===== src/rtl/bcd_stopwatch_ctrl_pkg.sv =====
// bcd_stopwatch_ctrl_pkg: shared state encoding and BCD constants
package bcd_stopwatch_ctrl_pkg;
    typedef enum logic [1:0] {IDLE = 2'b00, RUN = 2'b01, PAUSE = 2'b10} state_e;
    localparam logic [3:0] DIGIT_MAX = 4'd9;
endpackage


===== src/rtl/bcd_stopwatch_ctrl_if.sv =====
// bcd_stopwatch_ctrl_if: command inputs and count/status outputs of the stopwatch
interface bcd_stopwatch_ctrl_if #(parameter int NDIGITS = 4);
    logic                   start;
    logic                   stop;
    logic                   clear;
    logic                   lap;
    logic [4*NDIGITS-1:0]   digits;
    logic [4*NDIGITS-1:0]   lap_digits;
    logic                   lap_valid;
    logic                   running;
    logic                   overflow;
    logic [1:0]             state;
    modport master (output start, stop, clear, lap,
                    input digits, lap_digits, lap_valid, running, overflow, state);
    modport slave  (input start, stop, clear, lap,
                    output digits, lap_digits, lap_valid, running, overflow, state);
endinterface


===== src/rtl/bcd_stopwatch_ctrl_digit.sv =====
// bcd_digit: one mod-10 counter stage with clear and ripple carry
module bcd_digit
    import bcd_stopwatch_ctrl_pkg::*;
(
    input  logic       clk,
    input  logic       rst,
    input  logic       clr,
    input  logic       inc,
    output logic [3:0] q,
    output logic       carry
);
    logic [3:0] q_d, q_q;
    // next digit: clear wins, otherwise count 0..9 when enabled
    always_comb q_d = clr ? 4'd0 : !inc ? q_q : (q_q == DIGIT_MAX) ? 4'd0 : q_q + 4'd1;
    // digit register
    always_ff @(posedge clk or posedge rst)
        if (rst) q_q <= 4'd0;
        else     q_q <= q_d;
    assign q     = q_q;
    assign carry = inc && (q_q == DIGIT_MAX);
endmodule


===== src/rtl/bcd_stopwatch_ctrl.sv =====
// bcd_stopwatch_ctrl: start/stop/lap/clear stopwatch over a BCD digit chain
module bcd_stopwatch_ctrl
    import bcd_stopwatch_ctrl_pkg::*;
#(
    parameter int NDIGITS  = 4,
    parameter int TICK_DIV = 10
) (
    input logic                    clk,
    input logic                    rst,
    bcd_stopwatch_ctrl_if.slave    bus
);
    localparam int            PW   = $clog2(TICK_DIV);
    localparam logic [PW-1:0] PMAX = PW'(TICK_DIV - 1);

    state_e                       state_q;
    logic                         running_q;
    logic [PW-1:0]                psc_d, psc_q;
    logic [4*NDIGITS-1:0]         lap_d, lap_q;
    logic                         lap_valid_d, lap_valid_q;
    logic                         ovf_d, ovf_q;
    logic                         tick, lap_take;
    logic [NDIGITS-1:0]           inc, cy;
    logic [NDIGITS-1:0][3:0]      dq;
    logic [4*NDIGITS-1:0]         cnt;

    assign cnt = dq;

    for (genvar g = 0; g < NDIGITS; g++) begin : g_dig
        if (g == 0) begin : g_first
            assign inc[g] = tick;
        end else begin : g_rest
            assign inc[g] = cy[g-1];
        end
        bcd_digit u_dig (.clk(clk), .rst(rst), .clr(bus.clear), .inc(inc[g]), .q(dq[g]), .carry(cy[g]));
    end

    // prescaler, lap snapshot and sticky overflow next-state; clear dominates
    always_comb begin
        tick        = (state_q == RUN) && (psc_q == PMAX);
        psc_d       = bus.clear ? '0 : (state_q != RUN) ? psc_q : tick ? '0 : psc_q + PW'(1);
        lap_take    = bus.lap && !bus.clear && (state_q != IDLE);
        lap_d       = bus.clear ? '0 : lap_take ? cnt : lap_q;
        lap_valid_d = !bus.clear && (lap_valid_q || lap_take);
        ovf_d       = !bus.clear && (ovf_q || cy[NDIGITS-1]);
    end

    // command FSM: clear > stop > start, running registered alongside state
    always_ff @(posedge clk or posedge rst) begin
        if (rst) begin
            state_q   <= IDLE;
            running_q <= 1'b0;
        end else if (bus.clear) begin
            state_q   <= IDLE;
            running_q <= 1'b0;
        end else if (bus.stop) begin
            if (state_q == RUN) begin
                state_q   <= PAUSE;
                running_q <= 1'b0;
            end
        end else if (bus.start && state_q != RUN) begin
            state_q   <= RUN;
            running_q <= 1'b1;
        end
    end

    // datapath registers
    always_ff @(posedge clk or posedge rst) begin
        if (rst) begin
            psc_q       <= '0;
            lap_q       <= '0;
            lap_valid_q <= 1'b0;
            ovf_q       <= 1'b0;
        end else begin
            psc_q       <= psc_d;
            lap_q       <= lap_d;
            lap_valid_q <= lap_valid_d;
            ovf_q       <= ovf_d;
        end
    end

    assign bus.digits     = cnt;
    assign bus.lap_digits = lap_q;
    assign bus.lap_valid  = lap_valid_q;
    assign bus.running    = running_q;
    assign bus.overflow   = ovf_q;
    assign bus.state      = state_q;
endmodule

===== src/flat_wrapper.sv =====
// flat-port wrapper written by rule: the top's interface ports become plain ports
module bcd_stopwatch_ctrl_flat import bcd_stopwatch_ctrl_pkg::*;
#(
    parameter int NDIGITS  = 4,
    parameter int TICK_DIV = 10
)
  (clk, rst, bus_start, bus_stop, bus_clear, bus_lap, bus_digits, bus_lap_digits, bus_lap_valid, bus_running, bus_overflow, bus_state);
  bcd_stopwatch_ctrl_if #(.NDIGITS(NDIGITS)) bus_i ();
  input logic clk;
  input logic rst;
  input wire logic [$bits(bus_i.start)-1:0] bus_start;
  input wire logic [$bits(bus_i.stop)-1:0] bus_stop;
  input wire logic [$bits(bus_i.clear)-1:0] bus_clear;
  input wire logic [$bits(bus_i.lap)-1:0] bus_lap;
  output wire logic [$bits(bus_i.digits)-1:0] bus_digits;
  output wire logic [$bits(bus_i.lap_digits)-1:0] bus_lap_digits;
  output wire logic [$bits(bus_i.lap_valid)-1:0] bus_lap_valid;
  output wire logic [$bits(bus_i.running)-1:0] bus_running;
  output wire logic [$bits(bus_i.overflow)-1:0] bus_overflow;
  output wire logic [$bits(bus_i.state)-1:0] bus_state;
  assign bus_i.start = bus_start;
  assign bus_i.stop = bus_stop;
  assign bus_i.clear = bus_clear;
  assign bus_i.lap = bus_lap;
  assign bus_digits = bus_i.digits;
  assign bus_lap_digits = bus_i.lap_digits;
  assign bus_lap_valid = bus_i.lap_valid;
  assign bus_running = bus_i.running;
  assign bus_overflow = bus_i.overflow;
  assign bus_state = bus_i.state;
  bcd_stopwatch_ctrl #(.NDIGITS(NDIGITS), .TICK_DIV(TICK_DIV)) u_core (.clk(clk), .rst(rst), .bus(bus_i));
endmodule

===== config.mk =====
export PLATFORM = asap7
export DESIGN_NAME = bcd_stopwatch_ctrl_flat
export DESIGN_NICKNAME = d
export VERILOG_FILES = /design/src/rtl/bcd_stopwatch_ctrl_pkg.sv /design/src/rtl/bcd_stopwatch_ctrl_if.sv /design/src/rtl/bcd_stopwatch_ctrl_digit.sv /design/src/rtl/bcd_stopwatch_ctrl.sv /design/src/flat_wrapper.sv
export SDC_FILE = /design/constraint.sdc
export NUM_CORES = 1
export LEC_CHECK = 0
export BUFFER_PORTS_ARGS = -buffer_cell BUFx3_ASAP7_75t_R
export CORE_UTILIZATION = 51
export CORNER = TC
export DETAILED_ROUTE_END_ITERATION = 10
export GPL_ROUTABILITY_DRIVEN = 0
export PLACE_DENSITY = 0.78
export SLEW_MARGIN = 20
export SYNTH_ARGS = -nofsm -noshare
export SYNTH_HDL_FRONTEND = slang
export SYNTH_SLANG_ARGS = --single-unit

===== constraint.sdc =====
# times in ps, capacitances in fF
create_clock -name clk -period 250 [get_ports clk]
set_clock_uncertainty 15 [all_clocks]
set_input_delay 50 -clock clk [delete_from_list [all_inputs] [get_ports clk]]
set_output_delay 50 -clock clk [all_outputs]
set_load 10 [all_outputs]

==> results.sh, run 1 <==
export IMPL_nets=401
export IMPL_whs_endpoint="u_core.psc_q[1]"
export IMPL_grt_usage_pct=10.1
export IMPL_h_tree_depth=2
export IMPL_fp_coreArea_um2=59.2
export IMPL_cts_root_buffer="BUFx2"
export IMPL_wl_per_cell_um=1.96
export IMPL_end_kind="flop"
export IMPL_hold_depth=3
export IMPL_clock_latency_ps=53
export IMPL_io_buffers=42
export IMPL_crit_type="reg2reg"
export IMPL_io_pins=43
export IMPL_leakage_nw=60.1
export IMPL_ys_warn_count=1
export IMPL_r2r_start="u_core.g_dig[1].u_dig.q[2]"
export IMPL_dieArea_um2=97.6
export IMPL_setup_worst_path_start_class="flop"
export IMPL_final_hold_viol_count=0
export IMPL_grt_pass1_wl_mm=1.28
export IMPL_worst_path_max_delay_cell="DFFASRHQNx1"
export IMPL_die_h_um=9.88
export IMPL_num_fill_cells=229
export IMPL_final_max_slew_viol_count=0
export IMPL_start_util_pct=53.5
export IMPL_pwr_density_cell_nw_per_um2=5270
export IMPL_ant_nets=0
export IMPL_route_m4_wl_um=112
export IMPL_rr_endpoint="u_core.g_dig[3].u_dig.q[3]"
export IMPL_drc=0
export IMPL_final_min_clock_period_ps=291
export IMPL_critPathMaxFanout=6
export IMPL_clk_pin_slew_ps=35
export IMPL_die_x_um=9.88
export IMPL_grt_pass1_vias=2683
export IMPL_ff2ff_path_depth=7
export IMPL_finalCritPeriodShare_pct=117
export IMPL_ys_types=29
export IMPL_clockBufferDepth=2
export IMPL_dp_hpwl_um=554
export IMPL_p_total_mw=0.266
export IMPL_worst_pin_slew_ps=119
export IMPL_routed_wl_um=882
export IMPL_synthToLayoutAreaGrowth_pct=59.4
export IMPL_max_slew_margin_rel_pct=62.7
export IMPL_first_pass_iters=3
export IMPL_setup_slack_ps=-41.4
export IMPL_most_common_layout_cells="BUFx3 (103), DFFASRHQNx1 (40), TIEHIx1 (40), INVx1 (33), BUFx6f (24)"
export IMPL_cp_cell_sequence="BUFx3 > INVx6 > OR4x1 > OR4x2 > BUFx6f > OA21x2 > AO221x1"
export IMPL_netlist_instances=222
export IMPL_highest_layer="M5"
export IMPL_grt_ovfl_total=0
export IMPL_num_rows=28
export IMPL_drt_initial_drc_count=44
export IMPL_ys_ff_latch=40
export IMPL_fmax_mhz=3430
export IMPL_maxCapViolations=0
export IMPL_drive_above_1_share_pct=49.9
export IMPL_final_common_cell="BUFx3"
export IMPL_diodes=0
export IMPL_final_area_um2=50.5
export IMPL_violations="setup timing"
export IMPL_rsz0062_at_grt="true"
export IMPL_grt_max_degree=41
export IMPL_crit_start="u_core.g_dig[1].u_dig.q[2]"
export IMPL_setup_viol=28
export IMPL_cts_num_sinks=40
export IMPL_viasPerCell=6.49
export IMPL_worstPathRequired_ps=285
export IMPL_place_area_um2=43.5
export IMPL_cts_buffers=5
export IMPL_status="complete, but fails checks"
export IMPL_vdd_drop_max_uv=3700
export IMPL_drt_m2_wl_um=280
export IMPL_hp_class="in2reg"
export IMPL_cts_tree="built"
export IMPL_num_vias=2925
export IMPL_wl_m3_um=456
export IMPL_syn_area_um2=31.7
export IMPL_synth_seq_area_share_pct=47.9
export IMPL_arrival_ps=326
export IMPL_ff2ff_setup_slack_ps=-41
export IMPL_syn_avg_cell_area_um2=0.143
export IMPL_crit_path_max_incr_delay_ps=68
export IMPL_min_delay_start="bus_clear"
==> flip-flops by register name, summed over array words and instances, names as in the netlist <==
| register | count |
|---|---|
| u_core.bus.overflow | 1 |
| u_core.g_dig.u_dig.q | 16 |
| u_core.psc_q | 4 |
| u_core.bus.lap_digits | 16 |
| u_core.bus.state | 2 |
| u_core.bus.lap_valid | 1 |
==> layer usage <==
metal / global-route usage (%) / vias up
M7: 0 / -
M6: 0 / 0
M5: 2.50 / 0
M4: 3.06 / 38
M3: 21.4 / 254
M2: 21.9 / 1573
M1: - / 1060
==> critical path: cells and delay by family, from the launching register on <==
family,cells,cell delay [ps]
compound gates,2,55
flops,1,68
simple gates,2,93
buf+inv,3,56
==> per-stage QoR <==
step	utilization [%]	std cells	hold slack, ps	setup slack (ps)	TNS (ps)
floorplan	-	261	40.1	-60.8	-662
global placement	73.5	411	41.4	-29.6	-286
detailed placement	73.5	411	42.2	-32.4	-332
CTS	82.5	443	9.58	-29.0	-393
global route	85.3	451	6.49	-45.3	-750
finish	85.3	451	10.2	-41.4	-589
==> cell type report <==
type | instances | area [um^2] | share of cell area [%]
Multi-Input combinational cell | 124 | 13.5 | 26.7
Tie cell | 40 | 1.75 | 3.47
Timing Repair Buffer | 140 | 15.5 | 30.8
Inverter | 44 | 2.26 | 4.48
Tap cell | 56 | 1.63 | 3.23
Clock buffer | 7 | 0.642 | 1.27
Sequential cell | 40 | 15.2 | 30.0
==> cells in the mapped netlist, drive strengths merged <==
master	instances	area share, %
DFFASRHQN	40	48
AND4	9	3.0
NOR2	10	2.8
OAI21	2	0.74
OR3	5	1.4
TIEHI	1	0.14
OAI22	16	7.4
OA21	19	6.1
INV	44	6.8
AND2	9	2.5
AND3	16	4.4
OR2	1	0.28
OR4	8	2.6
AOI21	4	1.5
OR5	3	1.1
XNOR2	2	1.0
AO221	2	0.92
AO31	1	0.74
AO21	7	1.9
BUF	13	3.7
NAND2	6	1.7
AND5	3	1.1
AO32	1	0.37
==> worst max-delay path by stage <==
stage,end,slack [ps],depth (start not counted)
3_5_place_dp,u_core.bus.overflow,-32,5
6_report,u_core.g_dig[3].u_dig.q[3],-41,7
3_3_place_gp,u_core.bus.overflow,-30,5
5_1_grt,u_core.g_dig[3].u_dig.q[3],-45,7
4_1_cts,u_core.g_dig[3].u_dig.q[3],-29,7
2_1_floorplan,u_core.g_dig[3].u_dig.q[1],-61,5
==> report_power, final <==
group	total [mW]	leakage, nW	switching (mW)	internal [mW]
Combinational	0.0582	53.8	0.0347	0.0235
Clock	0.0999	0.716	0.0588	0.0411
Sequential	0.108	5.65	0.00191	0.106
==> cells by family after synthesis <==
logic type                count (synthesis)  share of synthesized area [%]
and+or+nand+nor                          70                           20.8
buffers and inverters                    57                           10.5
AOI/OAI and AO/OA                        52                           19.7
DFF                                      40                           47.9
xor gates and xnor gates                  2                           1.01
other                                     1                          0.138
==> timing repair <==
| item | in CTS | in global routing |
|---|---|---|
| hold buffers | 2 | 0 |
| pin swaps | 19 | 20 |
| hold endpoints to repair | 3 | 0 |
| setup endpoints to repair | 33 | 51 |
| resized for setup | 58 | 26 |
| gates cloned | 0 | 1 |
| setup buffers | 23 | 14 |
Power figures use the tool's default switching activity.
==> run 2, diff against run 1 <==
- TNS_END_PERCENT: not set -> 30
==> results.sh, run 2 (same netlist as run 1, synthesis figures left out) <==
export IMPL_status="complete, but fails checks"
export IMPL_violations="setup timing"
export IMPL_crit_type="reg2reg"
export IMPL_drive_above_1_share_pct=46.6
export IMPL_grt_pass1_wl_mm=1.17
export IMPL_nets=372
export IMPL_num_rows=28
export IMPL_pre_cts_slack_ps=-29.3
export IMPL_m3_usage_pct=19.6
export IMPL_vdd_drop_max_uv=2520
export IMPL_finalCritPeriodShare_pct=113
export IMPL_grt_pass1_vias=2448
export IMPL_dp_hpwl_um=538
export IMPL_hp_class="in2async"
export IMPL_setup_worst_path_start_class="flop"
export IMPL_maxCapViolations=0
export IMPL_worst_pin_slew_ps=128
export IMPL_gr_usage_m4_pct=3.18
export IMPL_grt_usage_pct=9.25
export IMPL_clockBufferDepth=2
export IMPL_leakage_nw=52.1
export IMPL_rsz0062_at_grt="true"
export IMPL_cts_tree="built"
export IMPL_io_buffers=42
export IMPL_worstPathRequired_ps=287
export IMPL_clk_pin_slew_ps=38
export IMPL_end_kind="flop"
export IMPL_crit_path_max_incr_delay_ps=79
export IMPL_drt_initial_drc_count=44
export IMPL_routed_wl_um=757
export IMPL_final_min_clock_period_ps=283
export IMPL_drc=0
export IMPL_dp_cells=402
export IMPL_setup_tns_ps=-564
export IMPL_synthToLayoutAreaGrowth_pct=48.5
export IMPL_start_util_pct=53.5
export IMPL_cts_root_buffer="BUFx2"
export IMPL_most_common_layout_cells="BUFx3 (78), DFFASRHQNx1 (40), TIEHIx1 (40), INVx1 (30), BUFx6f (23)"
export IMPL_max_slew_margin_rel_pct=60.1
export IMPL_critPathMaxFanout=6
export IMPL_setup_slack_ps=-32.7
export IMPL_diodes=0
export IMPL_ff2ff_path_depth=6
export IMPL_final_common_cell="BUFx3"
export IMPL_cp_cell_sequence="INVx2 > OR4x1 > OR4x2 > BUFx6f > OA21x2 > AO221x1"
export IMPL_setup_viol=35
export IMPL_final_hold_viol_count=0
export IMPL_grt_util_m2_pct=20.0
export IMPL_die_x_um=9.88
export IMPL_pwr_density_cell_nw_per_um2=6100
export IMPL_ant_nets=0
export IMPL_io_pins=43
export IMPL_fp_coreArea_um2=59.2
export IMPL_arrival_ps=319
export IMPL_die_h_um=9.88
export IMPL_cts_num_sinks=40
export IMPL_worst_path_max_delay_cell="DFFASRHQNx1"
export IMPL_clock_latency_ps=55
export IMPL_dieArea_um2=97.6
export IMPL_wl_per_cell_um=1.79
export IMPL_grt_busiest_layer="M2"
export IMPL_num_vias=2708
export IMPL_first_pass_iters=3
export IMPL_grt_ovfl_total=0
export IMPL_stdcell_count=423
export IMPL_grt_max_degree=41
export IMPL_cts_buffers=5
export IMPL_final_max_slew_viol_count=0
export IMPL_h_tree_depth=2
export IMPL_fmax_mhz=3540
export IMPL_viasPerCell=6.40
==> run 2: final timing paths <==
| path | from | slack (ps) | to |
|---|---|---|---|
| max in group asynchronous | rst | 171 | u_core.bus.lap_digits[0] |
| worst min-delay path | rst | 8 | u_core.bus.lap_digits[11] |
| min in group clk | bus_start | 8 | u_core.bus.state[0] |
| worst min register to register | u_core.bus.lap_digits[7] | 40 | u_core.bus.lap_digits[7] |
| worst max register to register | u_core.bus.state[1] | -33 | u_core.g_dig[3].u_dig.q[3] |
| worst max-delay path | u_core.bus.state[1] | -33 | u_core.g_dig[3].u_dig.q[3] |
==> run 2: cell type report <==
type | count | area [um^2]
tie cells | 40 | 1.75
multi-input cells | 124 | 13.2
repair buffers | 111 | 12.1
clock buffers | 8 | 0.948
fillers | 261 | 12.2
flip-flops and latches | 40 | 15.2
well taps | 56 | 1.63
inverters | 44 | 2.27
==> run 2: critical path: cells and delay by family, from the launching register on <==
kind	cells	cell delay, ps
simple gates	2	95
flops	1	79
compound gates	2	54
buf+inv	2	35
==> run 2: repair_timing <==
| item | in CTS | in global routing |
|---|---|---|
| gates resized for setup | 55 | 6 |
| endpoints found under the setup margin | 35 | 53 |
| hold buffers | 3 | 0 |
| gates cloned | 0 | 0 |
| setup buffers | 3 | 7 |
| pin swaps | 14 | 8 |
| endpoints found under the hold margin | 4 | 0 |
==> run 2: metrics by stage <==
stage                     total power, mW  utilization, %  hold slack [ps]  cell area [um^2]
final                               0.287            79.5             8.11              47.0
after global routing                0.294            79.5             4.85              47.0
after CTS                           0.286            78.2             8.19              46.3
after detailed placement            0.157            72.2             42.3              42.7
after global placement              0.157            72.2             41.3              42.7
after floorplan                     0.143               -             40.0              33.4
==> run 2: routing by layer <==
| metal | vias up | wire length (um) |
|---|---|---|
| M1 | 1003 | - |
| M2 | 1452 | 250 |
| M3 | 218 | 399 |
| M4 | 35 | 86 |
| M5 | 0 | 21 |
| M6 | 0 | 0 |
| M7 | - | 0 |
==> run 2: where the power goes <==
part	total [mW]	internal [mW]	switching [mW]
registers	0.108	0.106	0.00229
clock network	0.129	0.0671	0.0624
logic	0.0492	0.0172	0.0320
==> run 3, diff against run 2 <==
- CORE_ASPECT_RATIO: not set -> 0.8
==> results.sh, run 3 (same netlist as run 1, synthesis figures left out) <==
export IMPL_status="complete, but fails checks"
export IMPL_start_util_pct=53.6
export IMPL_drive_above_1_share_pct=46.6
export IMPL_crit_path_max_incr_delay_ps=67
export IMPL_io_buffers=42
export IMPL_die_h_um=9.05
export IMPL_grt_ovfl_total=0
export IMPL_whs_endpoint="u_core.bus.lap_valid"
export IMPL_final_max_slew_viol_count=0
export IMPL_dieArea_um2=97.8
export IMPL_worst_pin_slew_ps=118
export IMPL_cp_cell_sequence="BUFx3 > INVx5 > OR4x1 > OR4x2 > BUFx6f > OA21x2 > OR3x1"
export IMPL_grt_usage_pct=9.53
export IMPL_worstPathRequired_ps=286
export IMPL_num_fill_cells=270
export IMPL_nets=370
export IMPL_clockBufferDepth=2
export IMPL_rr_endpoint="u_core.g_dig[3].u_dig.q[2]"
export IMPL_violations="setup timing"
export IMPL_setup_slack_ps=-34.0
export IMPL_h_tree_depth=2
export IMPL_final_area_um2=47.3
export IMPL_dp_hpwl_um=519
export IMPL_cts_tree="built"
export IMPL_ff2ff_setup_slack_ps=-34
export IMPL_hp_class="in2reg"
export IMPL_crit_type="reg2reg"
export IMPL_ant_nets=0
export IMPL_r2r_start="u_core.g_dig[1].u_dig.q[1]"
export IMPL_fp_coreArea_um2=59.0
export IMPL_grt_max_degree=41
export IMPL_finalCritPeriodShare_pct=114
export IMPL_place_area_um2=42.3
export IMPL_maxCapViolations=0
export IMPL_max_slew_margin_rel_pct=63.3
export IMPL_pwr_density_cell_nw_per_um2=5720
export IMPL_stdcell_count=415
export IMPL_die_x_um=10.8
export IMPL_viasPerCell=6.34
export IMPL_cts_root_buffer="BUFx2"
export IMPL_num_vias=2633
export IMPL_synthToLayoutAreaGrowth_pct=49.3
export IMPL_io_pins=43
export IMPL_end_kind="flop"
export IMPL_rsz0062_at_grt="true"
export IMPL_drt_m2_wl_um=253
export IMPL_clock_latency_ps=55
export IMPL_final_hold_viol_count=0
export IMPL_route_m4_wl_um=93
export IMPL_final_min_clock_period_ps=284
export IMPL_drc=0
export IMPL_grt_pass1_wl_mm=1.16
export IMPL_vdd_drop_max_uv=1850
export IMPL_cts_num_sinks=40
export IMPL_most_common_layout_cells="BUFx3 (73), DFFASRHQNx1 (40), TIEHIx1 (40), INVx1 (31), BUFx6f (24)"
export IMPL_setup_worst_path_start_class="flop"
export IMPL_fmax_mhz=3520
export IMPL_drt_initial_drc_count=47
export IMPL_min_delay_start="bus_lap"
export IMPL_dp_cells=393
export IMPL_arrival_ps=320
export IMPL_leakage_nw=53.1
export IMPL_first_pass_iters=4
export IMPL_setup_tns_ps=-455
export IMPL_hold_depth=4
export IMPL_diodes=0
export IMPL_critPathBufInv=3
export IMPL_critPathTopFamily="simple AND/OR/NAND/NOR gates"
export IMPL_setup_viol=30
export IMPL_worst_path_max_delay_cell="DFFASRHQNx1"
export IMPL_ff2ff_path_depth=7
export IMPL_final_common_cell="BUFx3"
export IMPL_cts_buffers=5
export IMPL_wl_m3_um=354
export IMPL_wl_per_cell_um=1.76
export IMPL_clk_pin_slew_ps=38
export IMPL_routed_wl_um=731
export IMPL_num_rows=25
export IMPL_critPathMaxFanout=6
export IMPL_grt_pass1_vias=2539
==> run 3: changes by cell type in the layout (fill, tap and decap cells not counted), moves of 2 or more <==
cell | previous run | this run
BUFx3 | 78 | 73
BUFx4f | 1 | 3
BUFx12f | 6 | 8
BUFx10 | 2 | 0
BUFx2 | 8 | 6
==> run 3: per-layer routing <==
| layer | share of wire, % | GRT usage (%) |
|---|---|---|
| M2 | 35 | 21.5 |
| M3 | 48 | 19.2 |
| M4 | 13 | 2.89 |
| M5 | 4.1 | 2.92 |
| M6 | 0 | 0 |
| M7 | 0 | 0 |
==> run 3: through the flow <==
stage	setup slack, ps	hold WS [ps]	total power, mW	util (%)
2_1_floorplan	-61.0	40.0	0.143	-
3_3_place_gp	-29.4	41.4	0.158	71.7
3_5_place_dp	-33.5	41.9	0.159	71.7
4_1_cts	-30.7	6.13	0.270	77.7
5_1_grt	-39.5	5.66	0.279	80.0
6_report	-34.0	8.03	0.270	80.0
==> run 3: final cells by class <==
type,instances,area [um^2],area share [%]
Clock buffer,7,0.714,1.51
Tie cell,40,1.75,3.70
Clock inverter,1,0.0729,0.154
Tap cell,50,1.46,3.08
Multi-Input combinational cell,124,13.4,28.4
Timing Repair Buffer,109,12.4,26.2
Inverter,44,2.26,4.78
Sequential cell,40,15.2,32.1
==> run 3: what timing repair did <==
| item | 4_1_cts | 5_1_grt |
|---|---|---|
| resized for setup | 50 | 18 |
| endpoints found under the hold margin | 1 | 0 |
| setup buffers | 9 | 5 |
| endpoints found under the setup margin | 45 | 51 |
| cloned | 0 | 0 |
| pin swaps | 13 | 16 |
| hold buffers | 1 | 0 |
==> run 3: how the worst max path moves through the flow <==
stage,start,end,slack (ps),cells past startpoint
2_1_floorplan,u_core.g_dig[0].u_dig.q[1],u_core.g_dig[3].u_dig.q[1],-61,5
3_3_place_gp,u_core.g_dig[1].u_dig.q[2],u_core.bus.overflow,-29,5
3_5_place_dp,u_core.g_dig[0].u_dig.q[2],u_core.g_dig[3].u_dig.q[1],-33,5
4_1_cts,u_core.g_dig[1].u_dig.q[1],u_core.g_dig[3].u_dig.q[2],-31,7
5_1_grt,u_core.g_dig[1].u_dig.q[1],u_core.g_dig[3].u_dig.q[2],-40,7
6_report,u_core.g_dig[1].u_dig.q[1],u_core.g_dig[3].u_dig.q[2],-34,7
==> run 3: tightest hold or removal path: cells and delay by family <==
kind	cells	cell delay [ps]
buffers and inverters	2	30
AO/OA/AOI/OAI	2	16
==> run 3: power breakdown <==
| group | switching, mW | internal (mW) |
|---|---|---|
| clock network | 0.0625 | 0.0488 |
| logic | 0.0322 | 0.0189 |
| registers | 0.00192 | 0.106 |
